==> src/rtl/si5338_config_sequencer.sv <==
// SI5338B register-table sequencer: walks a ROM table, issues I2C register writes and masked RMWs.
// Define SEQ_VERIFY_EN to read back every written register and compare under the entry mask.
module si5338_config_sequencer #(
  parameter logic [6:0] DEV_ADR     = 7'b1110000,
  parameter int         NUM_ENTRIES = 64,
  parameter int         IDX_W       = 6,
  parameter int         MAX_RETRY   = 3
) (
  input  logic             clk,
  input  logic             rst,
  input  logic             start,
  output logic             busy,
  output logic             done,
  output logic             error,
  output logic [IDX_W-1:0] err_index,
  output logic [IDX_W-1:0] rom_addr,
  input  logic [23:0]      rom_data,
  output logic             i2c_req_valid,
  input  logic             i2c_req_ready,
  output logic             i2c_req_rw,
  output logic [6:0]       i2c_req_dev,
  output logic [7:0]       i2c_req_reg,
  output logic [7:0]       i2c_req_wdata,
  input  logic             i2c_rsp_valid,
  input  logic             i2c_rsp_nack,
  input  logic [7:0]       i2c_rsp_rdata
);

  localparam int RTY_W = (MAX_RETRY < 1) ? 1 : $clog2(MAX_RETRY + 1);

  typedef enum logic [3:0] {
    S_IDLE, S_FETCH, S_LATCH, S_RD_REQ, S_RD_WAIT, S_WR_REQ, S_WR_WAIT,
`ifdef SEQ_VERIFY_EN
    S_VF_REQ, S_VF_WAIT,
`endif
    S_NEXT, S_DONE, S_ERROR
  } state_t;

  state_t           state_q, state_d;
  logic [IDX_W-1:0] idx_q, idx_d;
  logic [RTY_W-1:0] retry_q, retry_d;
  logic [7:0]       data_q, data_d;
  logic [7:0]       mask_q, mask_d;
  logic             done_q, done_d;
  logic             error_q, error_d;
  logic [IDX_W-1:0] err_idx_q, err_idx_d;
  logic             vld_q, vld_d;
  logic             rw_q, rw_d;
  logic [7:0]       reg_q, reg_d;
  logic [7:0]       wdata_q, wdata_d;
  logic             fail;

  always_ff @(posedge clk) begin
    if (rst) begin
      state_q   <= S_IDLE;
      idx_q     <= '0;
      retry_q   <= '0;
      data_q    <= '0;
      mask_q    <= '0;
      done_q    <= 1'b0;
      error_q   <= 1'b0;
      err_idx_q <= '0;
      vld_q     <= 1'b0;
      rw_q      <= 1'b0;
      reg_q     <= '0;
      wdata_q   <= '0;
    end else begin
      state_q   <= state_d;
      idx_q     <= idx_d;
      retry_q   <= retry_d;
      data_q    <= data_d;
      mask_q    <= mask_d;
      done_q    <= done_d;
      error_q   <= error_d;
      err_idx_q <= err_idx_d;
      vld_q     <= vld_d;
      rw_q      <= rw_d;
      reg_q     <= reg_d;
      wdata_q   <= wdata_d;
    end
  end

  always_comb begin
    state_d   = state_q;
    idx_d     = idx_q;
    retry_d   = retry_q;
    data_d    = data_q;
    mask_d    = mask_q;
    done_d    = done_q;
    error_d   = error_q;
    err_idx_d = err_idx_q;
    vld_d     = vld_q;
    rw_d      = rw_q;
    reg_d     = reg_q;
    wdata_d   = wdata_q;
    fail      = 1'b0;

    case (state_q)
      S_IDLE, S_DONE, S_ERROR: begin
        if (start) begin
          done_d  = 1'b0;
          error_d = 1'b0;
          retry_d = '0;
          idx_d   = '0;
          state_d = S_FETCH;
        end
      end
      S_FETCH: state_d = S_LATCH;
      S_LATCH: begin
        reg_d  = rom_data[23:16];
        data_d = rom_data[15:8];
        mask_d = rom_data[7:0];
        if (rom_data[7:0] == 8'hFF) begin
          vld_d   = 1'b1;
          rw_d    = 1'b0;
          wdata_d = rom_data[15:8];
          state_d = S_WR_REQ;
        end else if (rom_data[7:0] == 8'h00) begin
          // reg FF with an empty mask terminates the table; other empty masks are skips
          if (rom_data[23:16] == 8'hFF) begin
            done_d  = 1'b1;
            state_d = S_DONE;
          end else begin
            state_d = S_NEXT;
          end
        end else begin
          vld_d   = 1'b1;
          rw_d    = 1'b1;
          state_d = S_RD_REQ;
        end
      end
      S_RD_REQ: begin
        if (i2c_req_ready) begin
          vld_d   = 1'b0;
          state_d = S_RD_WAIT;
        end
      end
      S_RD_WAIT: begin
        if (i2c_rsp_valid) begin
          if (i2c_rsp_nack) begin
            fail = 1'b1;
          end else begin
            wdata_d = (i2c_rsp_rdata & ~mask_q) | (data_q & mask_q);
            vld_d   = 1'b1;
            rw_d    = 1'b0;
            state_d = S_WR_REQ;
          end
        end
      end
      S_WR_REQ: begin
        if (i2c_req_ready) begin
          vld_d   = 1'b0;
          state_d = S_WR_WAIT;
        end
      end
      S_WR_WAIT: begin
        if (i2c_rsp_valid) begin
          if (i2c_rsp_nack) begin
            fail = 1'b1;
          end else begin
`ifdef SEQ_VERIFY_EN
            vld_d   = 1'b1;
            rw_d    = 1'b1;
            state_d = S_VF_REQ;
`else
            state_d = S_NEXT;
`endif
          end
        end
      end
`ifdef SEQ_VERIFY_EN
      S_VF_REQ: begin
        if (i2c_req_ready) begin
          vld_d   = 1'b0;
          state_d = S_VF_WAIT;
        end
      end
      S_VF_WAIT: begin
        if (i2c_rsp_valid) begin
          if (i2c_rsp_nack || ((i2c_rsp_rdata & mask_q) != (data_q & mask_q))) fail = 1'b1;
          else state_d = S_NEXT;
        end
      end
`endif
      S_NEXT: begin
        retry_d = '0;
        if (idx_q == IDX_W'(NUM_ENTRIES - 1)) begin
          done_d  = 1'b1;
          state_d = S_DONE;
        end else begin
          idx_d   = idx_q + IDX_W'(1);
          state_d = S_FETCH;
        end
      end
      default: state_d = S_IDLE;
    endcase

    // a failed attempt restarts the same entry from the ROM fetch
    if (fail) begin
      if (retry_q < RTY_W'(MAX_RETRY)) begin
        retry_d = retry_q + RTY_W'(1);
        state_d = S_FETCH;
      end else begin
        error_d   = 1'b1;
        err_idx_d = idx_q;
        state_d   = S_ERROR;
      end
    end
  end

  assign busy          = (state_q != S_IDLE) && (state_q != S_DONE) && (state_q != S_ERROR);
  assign done          = done_q;
  assign error         = error_q;
  assign err_index     = err_idx_q;
  assign rom_addr      = idx_q;
  assign i2c_req_valid = vld_q;
  assign i2c_req_rw    = rw_q;
  assign i2c_req_dev   = DEV_ADR;
  assign i2c_req_reg   = reg_q;
  assign i2c_req_wdata = wdata_q;

endmodule

==> config.mk <==
export PLATFORM = asap7
export DESIGN_NAME = si5338_config_sequencer
export DESIGN_NICKNAME = d
export VERILOG_FILES = /design/src/rtl/si5338_config_sequencer.sv
export SDC_FILE = /design/constraint.sdc
export NUM_CORES = 1
export LEC_CHECK = 0
export ABC_AREA = 1
export BUFFER_PORTS_ARGS = -buffer_cell BUFx2_ASAP7_75t_R
export CAP_MARGIN = 15
export CORE_ASPECT_RATIO = 0.9
export CORE_UTILIZATION = 43
export CORNER = TC
export CTS_CLUSTER_DIAMETER = 20
export CTS_CLUSTER_SIZE = 10
export DETAILED_ROUTE_END_ITERATION = 7
export GPL_ROUTABILITY_DRIVEN = 0
export HOLD_SLACK_MARGIN = 8.0
export PLACE_DENSITY = 0.76
export SYNTH_ARGS = -nofsm -noshare
export SYNTH_HDL_FRONTEND = slang
export SYNTH_SLANG_ARGS = --single-unit
==> constraint.sdc <==
# times in ps, capacitances in fF
create_clock -name clk -period 395 [get_ports clk]
set_input_delay 19.75 -clock clk [delete_from_list [all_inputs] [get_ports clk]]
set_output_delay 19.75 -clock clk [all_outputs]
set_load 3 [all_outputs]
After elaboration in Yosys (flattened, before gate mapping)
Cells that the tools add are included.
{"block": "word_totals", "register_bits": 54, "latch_bits": 0, "ram_bits": 0, "mem_bits_ro": 0, "in_bits": 38, "elab_cells": 119, "mem_count": 0}
{"block": "classes", "addsub": 2, "multipliers": 0, "n_div": 0, "n_lt_le_gt_ge": 1, "n_eq_ne": 32, "n_shift": 0, "muxes": 48, "bitwise_logic": 5, "n_reduce_logical": 19}
{"cell": "$mux W4", "count": 13}
{"cell": "$pmux W4 S8", "count": 1}
{"cell": "$mux W8", "count": 3}
{"cell": "$ne A3 B3 Y1 const B", "count": 8}
{"cell": "$mux W1", "count": 20}
{"cell": "$ne A2 B2 Y1 const B", "count": 9}
{"cell": "$and A8 B8 Y8", "count": 2}
{"cell": "$eq A4 B3 Y1 const B", "count": 4}
{"cell": "$eq A8 B8 Y1 const B", "count": 2}
{"cell": "$pmux W8 S2", "count": 1}
{"cell": "$mux W6", "count": 2}
{"cell": "$pmux W6 S2", "count": 1}
{"cell": "$eq A4 B2 Y1 const B", "count": 2}
{"cell": "$eq A4 B4 Y1 const B", "count": 2}
{"cell": "$logic_not A8 Y1", "count": 1}
{"cell": "$ne A4 B4 Y1 const B", "count": 2}
{"cell": "$not A8 Y8", "count": 1}
{"cell": "$or A8 B8 Y8", "count": 1}
{"cell": "$reduce_and A4 Y1", "count": 2}
{"cell": "$reduce_and A7 Y1", "count": 1}
{"cell": "$add A6 B1 Y6 const B", "count": 1}
{"cell": "$eq A6 B6 Y1 const B", "count": 1}
{"cell": "$mux W2", "count": 3}
{"cell": "$pmux W1 S3", "count": 2}
{"cell": "18 further kinds", "count": 22}

Logic depth before layout (Yosys ltp)
Gate-level depths: netlist of run 1.
{"block": "logic_depth", "ltp_word": 6, "depth_mapped": 9, "ltp_nobuf": 8}

Worst setup path before layout of run 1
Ideal clock, no wire load.
{"block": "synth_path", "path_kind": "flip-flop to flip-flop", "startpoint": "register state_q[0]", "endpoint": "register wdata_q[4] (netlist: i2c_req_wdata[4])", "arrival_ps": 232.0, "t_required_ps": 373.5, "path_slack_ps": 141.5, "path_stages_with_launch": 7, "path_buffers": 1, "synth_period_minus_slack_ps": 253.5, "cell_sequence": "DFFHQNx1 > AND3x4 > NAND2x2 > OAI21x1 > BUFx6f > AO21x1 > AOI21x1"}
{"block": "synth_between", "elab_chain_len": 3, "elab_cells_between_ends": 8, "cone_classes": "eq/ne: 5; mux: 1; reduce/logical: 2"}
{"element": "from (decl)", "line": "39", "rtl": "state_t state_q, state_d;"}
{"element": "from (signal assigned)", "line": "68", "rtl": "state_q <= state_d;"}
{"element": "$eq A4 B2 Y1 or $eq A4 B3 Y1 (tied branches)", "line": "98", "rtl": "case (state_q)"}
{"element": "$ne A2 B2 Y1 (no line) or $reduce_bool A2 Y1 (tied branches)"}
{"element": "$reduce_and A4 Y1 (no line)"}
{"element": "to (signal assigned)", "line": "79", "rtl": "wdata_q <= wdata_d;"}
{"element": "to (decl)", "line": "50", "rtl": "logic [7:0] wdata_q, wdata_d;"}
Several ways; a longest one is shown, not always the timed one.
A chain may end at the register's enable or synchronous reset.

Worst setup path in the final report of run 1
{"block": "layout_path", "startpoint": "register state_q[1]", "endpoint": "register wdata_q[5] (netlist: i2c_req_wdata[5])"}
Same word-level chain as after synthesis.

==> qor.txt, run 1 <==
Outcome: finished, final reports clean
Dpl hpwl: 660 um
Yosys cell types: 29
Worst path arrival time: 385 ps
Reg2reg setup slack: 64 ps
Setup Crit Path Kind: reg2reg
Synth Warn #: 1
Synthesized flop and latch total: 54
Syn Inst Count: 366
Slew Viols, Final: 0
Reg2reg start: state_q[1]
First-pass GRT wire length: 1.41 mm
Worst-margin pin slew: 118 ps
Critical Path Stages: 6
Drt total wl: 858 um
Post-place setup slack: 69.5 ps
Beginning of the worst hold path: i2c_rsp_valid
Max incr delay on CP: 100 ps
Ratio of cells with drive above 1 in the final layout: 45.8%
Vias/cell: 5.99
Full die area: 149 um2
Critical path launch point type: flip-flop
TritonCTS buffer count: 5
Netlist Area Pre-Place: 44.6 um2
Grt ovf: 0
Design Area, Final: 54.7 um2
Period minus WS final: 331 ps
WL/cell: 1.56 um
Initial Utilization: 44.2%
Worst hold path type: in2reg
Fin worst setup slack: 63.7 ps
Largest net degree at the start of global routing: 38
Final setup violation count: 0
Critical path cell sequence: NOR3x2, INVx2, OAI21x1, AND2x4, NAND2x1, AOI21x1
RSZ-0062 raised after global routing: no
Syn Area/Cell: 0.122 um2
Area grow syn2layout: 22.6%
Post-Layout Cell Count: 550
Fillers: 509
Final hold slack: 10.2 ps
Final Hold Fails: 0
Relative slew slack: 63.2%
Top delay family on crit path: simple AND/OR/NAND/NOR gates
Routed Antenna Nets: 0
Max cap viols: 0
Clk_skew: 3.58 ps
CP Data Required Time: 449 ps
WL M3: 392 um
Final Net Count: 517
Worst path slowest cell: DFFHQNx1
Dpl cells: 493
Reg clk slew, reported paths: 29 ps
Clock root cell: BUFx4
Setup crit end kind: flip-flop
CTS tree: done
I/O Buffers: 70
Vias in the first global route: 3282
Die width: 12.7 um
Max Buffers Root-to-Sink: 2
Ant. Diodes: 0
Routed wl M4: 66 um
Sequential share of the synthesized area: 35.3%
VDD IR max: 4170 uV
Core Region: 101 um2
Initial DRC count: 67
Worst Setup SP: state_q[1]
Clock Sink Count: 54
Fmax: 3.02 GHz
Worst setup path end: i2c_req_wdata[5]
Placement-stage cell area: 50.3 um2
Worst Path Max Fanout: 13
End of the worst register-to-register path: i2c_req_wdata[5]
Row count: 35
Worst-skew pair later-pin latency: 59 ps
R2r worst-path depth: 6
Fin crit share: 83.9%
Setup_tns: 0 ps
Drc violations: 0
I/O pin count: 78
H-tree depth: 2
Drt pass-1 iters: 3
Total GRT Usage: 7.13%
Leakage power: 49.5 nW
Power per cell area: 10700 mW/mm2
Die height: 11.7 um
M2 WL: 349 um
Worst path bufs/invs: 1
Via count: 3294
==> synthesized netlist by cell type, drive strengths merged <==
cell | n | area [um2]
OR3 | 8 | 0.700
NOR3 | 2 | 0.583
OA21 | 37 | 3.78
NAND3 | 3 | 0.481
NOR2 | 28 | 2.68
OA211 | 16 | 1.87
BUF | 21 | 1.97
AND2 | 13 | 1.20
OR2 | 3 | 0.262
AOI21 | 24 | 2.80
AOI211 | 2 | 0.350
INV | 50 | 2.38
OAI21 | 9 | 1.05
TIELO | 1 | 0.0437
AND3 | 5 | 0.554
TIEHI | 1 | 0.0437
NAND2 | 67 | 6.21
DFFHQN | 54 | 15.7
AO21 | 22 | 1.92
==> what timing repair did <==
action,4_1_cts,5_1_grt
hold buffers,41,8
endpoints found under the hold margin,39,8
gates resized for setup,0,0
setup buffers,0,0
==> logic make-up after synthesis <==
logic type	count (synthesis)	synth area share, %
compound gates	110	26.4
buf+inv	71	9.74
flops	54	35.3
other cells	2	0.196
simple gates	129	28.4
==> how the worst min path moves through the flow <==
stage / end / slack (ps) / cells past startpoint
CTS: data_q[1] / 8 / 3
detailed placement: i2c_req_reg[5] / 49 / 2
finish: state_q[2] / 10 / 5
global placement: i2c_req_reg[3] / 49 / 2
global route: mask_q[5] / 9 / 3
floorplan: i2c_req_reg[0] / 31 / 1
==> cell type report <==
cell class / instances / area, um2 / area share [%]
multi-input combinational: 239 / 24.4 / 44.7
tap: 70 / 2.04 / 3.73
sequential: 54 / 15.7 / 28.8
tie: 7 / 0.306 / 0.560
inverter: 50 / 2.38 / 4.34
timing repair buffer: 122 / 8.94 / 16.3
clock buffer: 8 / 0.860 / 1.57
==> report_power, final <==
group          switching (mW)  leakage, nW  internal (mW)
clock network          0.0500         1.01         0.0369
registers              0.0302         11.9          0.220
logic                   0.139         36.6          0.111
total                   0.219         49.5          0.368
==> metrics by stage <==
step           utilization, %  power [mW]
5_1_grt                  54.1       0.608
2_1_floorplan               -       0.470
3_3_place_gp             49.8       0.497
6_report                 54.1       0.587
4_1_cts                  53.6       0.588
3_5_place_dp             49.8       0.500
==> per-layer routing <==
metal  track usage (%)  vias to the layer above  share of wire (%)
M3                13.8                      144                 46
M2                16.0                     1715                 41
M6                   0                        0                  0
M7                   0                        -                  0
M4                2.38                       48                7.7
M5                2.76                        0                5.7
M1                   -                     1387                  -
==> tightest hold or removal path, cell delays in order <==
cell	delay [ps]
BUFx2	17
INVx1	9
AO21x1	20
NAND2x1	10
AOI21x1	9
==> cells in the final DEF (no fill, tap or decap), drive strengths merged <==
cell,Yosys,final
BUF,21,130
NAND2,67,67
DFFHQN,54,54
INV,50,50
OA21,37,37
NOR2,28,28
AOI21,24,24
AO21,22,22
OA211,16,16
AND2,13,13
OAI21,9,9
OR3,8,8
AND3,5,5
TIELO,1,4
NAND3,3,3
OR2,3,3
TIEHI,1,3
NOR3,2,2
AOI211,2,2
Note: power is estimated with default switching activity, not from simulation.
==> inputs of run 2 (changes only) <==
==> constraint.sdc (replaced) <==
# times in ps, capacitances in fF
create_clock -name clk -period 320 [get_ports clk]
set_input_delay 16 -clock clk [delete_from_list [all_inputs] [get_ports clk]]
set_output_delay 16 -clock clk [all_outputs]
set_load 3 [all_outputs]
==> run 2 against run 1 <==
Non-clock buffer count grew 8. Maximum frequency grew 12%. Combinational power rose by 30%. Critical path depth increased by 1. Cell count up 1.5%. First-iteration DRC count shrank 15%.
==> qor.txt, run 2 (synthesis gave the netlist of run 1 again) <==
Outcome: finished, final reports clean
R2r worst-path depth: 7
Clock Sink Count: 54
Fin util: 55.0%
Worst Setup SP: state_q[0]
Critical Path Stages: 7
Final Net Count: 525
Reg clk slew, reported paths: 31 ps
Reg2reg start: state_q[0]
Initial DRC count: 57
Worst path bufs/invs: 2
Worst Path Max Fanout: 17
Worst path slowest cell: DFFHQNx1
Critical path cell sequence: BUFx3, AND3x4, NAND2x2, OAI21x1, BUFx3, AO21x1, AOI21x1
Via count: 3360
Switch share: 36.5%
Core Region: 101 um2
Leakage power: 50.9 nW
Fmax: 3.38 GHz
Final Power: 0.758 mW
Clock root cell: BUFx4
Worst path arrival time: 341 ps
Dpl hpwl: 661 um
Most common cell after layout, fill and taps aside: BUFx2
Beginning of the worst hold path: rom_data[21]
I/O Buffers: 70
H-tree depth: 2
Switching pwr: 0.277 mW
Max incr delay on CP: 78 ps
Final setup violation count: 0
Most frequent cells in the layout: BUFx2, NAND2x1, DFFHQNx1, INVx1, OA21x2
Clock network power share: 17.0%
WL M3: 403 um
I/O pin count: 78
Top Layer Used: M5
CP Data Required Time: 365 ps
Full die area: 149 um2
Comb pwr share: 42.8%
Ratio of cells with drive above 1 in the final layout: 46.7%
Die width: 12.7 um
Final Hold Fails: 0
Worst-margin pin slew: 117 ps
Drt pass-1 iters: 2
Setup Crit Path Kind: reg2reg
Seq pwr share: 40.2%
Total GRT Usage: 7.35%
Slew Viols, Final: 0
Max Buffers Root-to-Sink: 2
Row count: 35
Vias/cell: 6.02
Most used cell, CP: BUFx3
Worst-skew pair later-pin latency: 59 ps
WL/cell: 1.58 um
Fin crit share: 92.5%
VDD IR max: 4960 uV
Grt ovf: 0
Clk_skew: 3.35 ps
Drt total wl: 879 um
First-pass GRT wire length: 1.44 mm
Max cap viols: 0
Largest net degree at the start of global routing: 41
RSZ-0062 raised after global routing: no
Period minus WS final: 296 ps
Setup crit end kind: flip-flop
Top delay family on crit path: flip-flops
Routed wl M4: 73 um
Final hold slack: 9.99 ps
Drc violations: 0
Worst hold path type: in2reg
Vias in the first global route: 3261
Relative slew slack: 63.6%
CTS tree: done
Power per cell area: 13600 mW/mm2
Die height: 11.7 um
Post-CTS Setup Inserts: 0
Area grow syn2layout: 24.6%
Setup_tns: 0 ps
M2 WL: 356 um
Cell Int Power: 0.481 mW
Routed Antenna Nets: 0
TritonCTS buffer count: 5
Initial Utilization: 44.2%
Reg2reg setup slack: 24 ps
WHS Path Cells: 4
Critical path launch point type: flip-flop
Ant. Diodes: 0
run 2: cell count changes in the layout (fill, tap and decap cells not counted):
cell / before / now
BUFx4f: 3 / 0
BUFx24: 0 / 1
INVx3: 3 / 4
BUFx2: 119 / 124
BUFx3: 3 / 7
run 2: worst min-delay path, delay by kind of cell:
kind,cells,cell delay [ps]
AO/OA/AOI/OAI,1,22
buffers and inverters,3,50
run 2: what timing repair did:
action	4_1_cts	5_1_grt
hold buffers	53	0
endpoints found under the hold margin	43	0
resized for setup	0	0
run 2: layer usage:
metal / global-route usage, % / vias up
M7: 0 / -
M6: 0 / 0
M5: 2.81 / 0
M4: 2.32 / 46
M3: 14.3 / 170
M2: 16.5 / 1741
M1: - / 1403
run 2: metrics by stage:
step / instance area [um2] / cells / setup slack (ps)
floorplan: 44.8 / 371 / 66.5
global placement: 50.6 / 497 / 30.5
detailed placement: 50.6 / 497 / 26.7
CTS: 55.6 / 558 / 24.2
global route: 55.6 / 558 / 16.2
finish: 55.6 / 558 / 24.0
run 2: layout make-up:
class,count,area (um2)
multi-input combinational,239,24.4
clock inverter,1,0.0729
fill,520,45.5
inverter,50,2.38
clock buffer,7,1.02
tie,7,0.306
sequential,54,15.7
timing repair buffer,130,9.58
tap,70,2.04
run 2: worst paths after layout:
kind | to
worst max register to register | i2c_req_wdata[2]
worst max-delay path | i2c_req_wdata[2]
worst min-delay path | i2c_req_reg[5]
worst min register to register | i2c_req_valid
run 2: power groups by stage:
stage | clock [mW] | combinational, mW | sequential [mW]
after floorplan | 0 | 0.271 | 0.309
after global placement | 0 | 0.308 | 0.314
after detailed placement | 0 | 0.312 | 0.315
after CTS | 0.130 | 0.326 | 0.305
after global routing | 0.135 | 0.340 | 0.307
final | 0.129 | 0.325 | 0.305
==> inputs of run 3 (changes only) <==
--- a/config.mk
+++ b/config.mk
@@ -17,6 +17,7 @@
 export GPL_ROUTABILITY_DRIVEN = 0
 export HOLD_SLACK_MARGIN = 8.0
 export PLACE_DENSITY = 0.76
+export REMOVE_ABC_BUFFERS = 1
 export SYNTH_ARGS = -nofsm -noshare
 export SYNTH_HDL_FRONTEND = slang
 export SYNTH_SLANG_ARGS = --single-unit
==> run 3 against run 2 <==
Maximum frequency is 1.5% lower. Power is 4.7% lower. Clock skew is 1.2 ps higher. Die area stayed put. First-iteration DRC count is 3.5% higher. Register-to-register slack worse by 4 ps. Combinational power is 3% lower. Largest cell class unchanged. Sequential share of layout area is 0.24 points higher. Sequential cell count stayed put. Via count is 2.4% higher.
==> qor.txt, run 3 (synthesis gave the netlist of run 1 again) <==
Full die area: 149 um2
Resized cells post-CTS: 0
Max incr delay on CP: 100 ps
Fillers: 566
Slew Viols, Final: 0
Row count: 35
TritonCTS buffer count: 5
Clock root cell: BUFx4
Initial Utilization: 44.2%
Worst-skew pair later-pin latency: 60 ps
Hold Buf Count CTS: 52
I/O Buffers: 70
Ratio of cells with drive above 1 in the final layout: 46.5%
Post-Layout Cell Count: 556
Grt ovf: 0
Initial DRC count: 59
Area grow syn2layout: 23.5%
Vias in the first global route: 3338
Placement-stage cell area: 50.6 um2
Dpl cells: 496
Power per cell area: 13100 mW/mm2
Sequential Area: 15.7 um2
CP Data Required Time: 365 ps
First-pass GRT wire length: 1.47 mm
Final Power: 0.722 mW
M2 WL: 354 um
Fmax: 3.33 GHz
Worst-margin pin slew: 137 ps
Multi-input combinational cell area: 24.4 um2
Drt total wl: 893 um
RSZ-0062 raised after global routing: no
Relative slew slack: 57.3%
Outcome: finished, final reports clean
Routed wl M4: 89 um
Setup crit end kind: flip-flop
Worst hold path type: in2reg
Leakage power: 50.2 nW
H-tree depth: 2
Setup Crit Path Kind: reg2reg
Max cap viols: 0
Drc violations: 0
Post-CTS Setup Inserts: 0
Total GRT Usage: 7.46%
Design Area, Final: 55.1 um2
Worst path arrival time: 345 ps
VDD IR max: 4440 uV
Critical path cell sequence: NOR3x2, INVx2, OAI21x1, BUFx3, AO21x1, AOI21x1
Period minus WS final: 300 ps
Worst Path Max Fanout: 13
Final Net Count: 523
Top delay family on crit path: flip-flops
Most common cell after layout, fill and taps aside: BUFx2
Critical path launch point type: flip-flop
Clock Sink Count: 54
Vias/cell: 6.19
Routed Antenna Nets: 0
WL M3: 406 um
Drt pass-1 iters: 4
CTS tree: done
Worst path bufs/invs: 2
Max Buffers Root-to-Sink: 2
Worst path slowest cell: DFFHQNx1
Via count: 3439
Ant. Diodes: 0
Most frequent cells in the layout: BUFx2, NAND2x1, DFFHQNx1, INVx1, OA21x2
Fin crit share: 93.9%
Largest net degree at the start of global routing: 22
Die width: 12.7 um
Final Hold Fails: 0
I/O pin count: 78
Clk_skew: 4.54 ps
Reg clk slew, reported paths: 31 ps
Die height: 11.7 um
Core Region: 101 um2
WL/cell: 1.61 um
Final setup violation count: 0
Dpl hpwl: 671 um
-- run 3: worst min-delay path, delay by kind of cell --
family | cells | cell delay [ps]
AND/OR/NAND/NOR | 1 | 10
AO/OA/AOI/OAI | 2 | 31
buffers and inverters | 2 | 26
-- run 3: power breakdown --
| group | total [mW] | internal [mW] | switching [mW] |
|---|---|---|---|
| Combinational | 0.315 | 0.141 | 0.174 |
| Clock | 0.0997 | 0.0360 | 0.0636 |
| Sequential | 0.308 | 0.271 | 0.0367 |
-- run 3: area by class of cell --
type / instances / area share (%)
clock inverter: 1 / 0.132
inverter: 50 / 4.31
sequential: 54 / 28.6
tap: 70 / 3.70
timing repair buffer: 128 / 17.2
multi-input combinational: 239 / 44.3
tie: 7 / 0.556
clock buffer: 7 / 1.19
-- run 3: path summary, 6_finish.rpt --
check | startpoint | to | slack [ps] | depth (start not counted)
setup reg to reg | state_q[1] | i2c_req_wdata[4] | 20 | 6
setup / recovery | state_q[1] | i2c_req_wdata[4] | 20 | 6
hold / removal | i2c_rsp_valid | state_q[2] | 10 | 5
hold reg to reg | i2c_req_rw | i2c_req_rw | 63 | 1
-- run 3: metal layers --
metal	global-route usage, %	share of wire (%)
M5	2.53	4.7
M3	14.4	45
M4	2.72	10
M6	0	0
M7	0	0
M2	16.9	40
-- run 3: metrics by stage --
stage / hold slack [ps] / worst slack, ps / utilization (%) / TNS, ps
CTS: 8.99 / 19.7 / 54.5 / 0
global route: 8.89 / 8.25 / 54.5 / 0
detailed placement: 45.3 / 22.3 / 50.1 / 0
global placement: 45.0 / 30.1 / 50.1 / 0
finish: 9.64 / 19.6 / 54.5 / 0
floorplan: 10.7 / -68.3 / - / -649
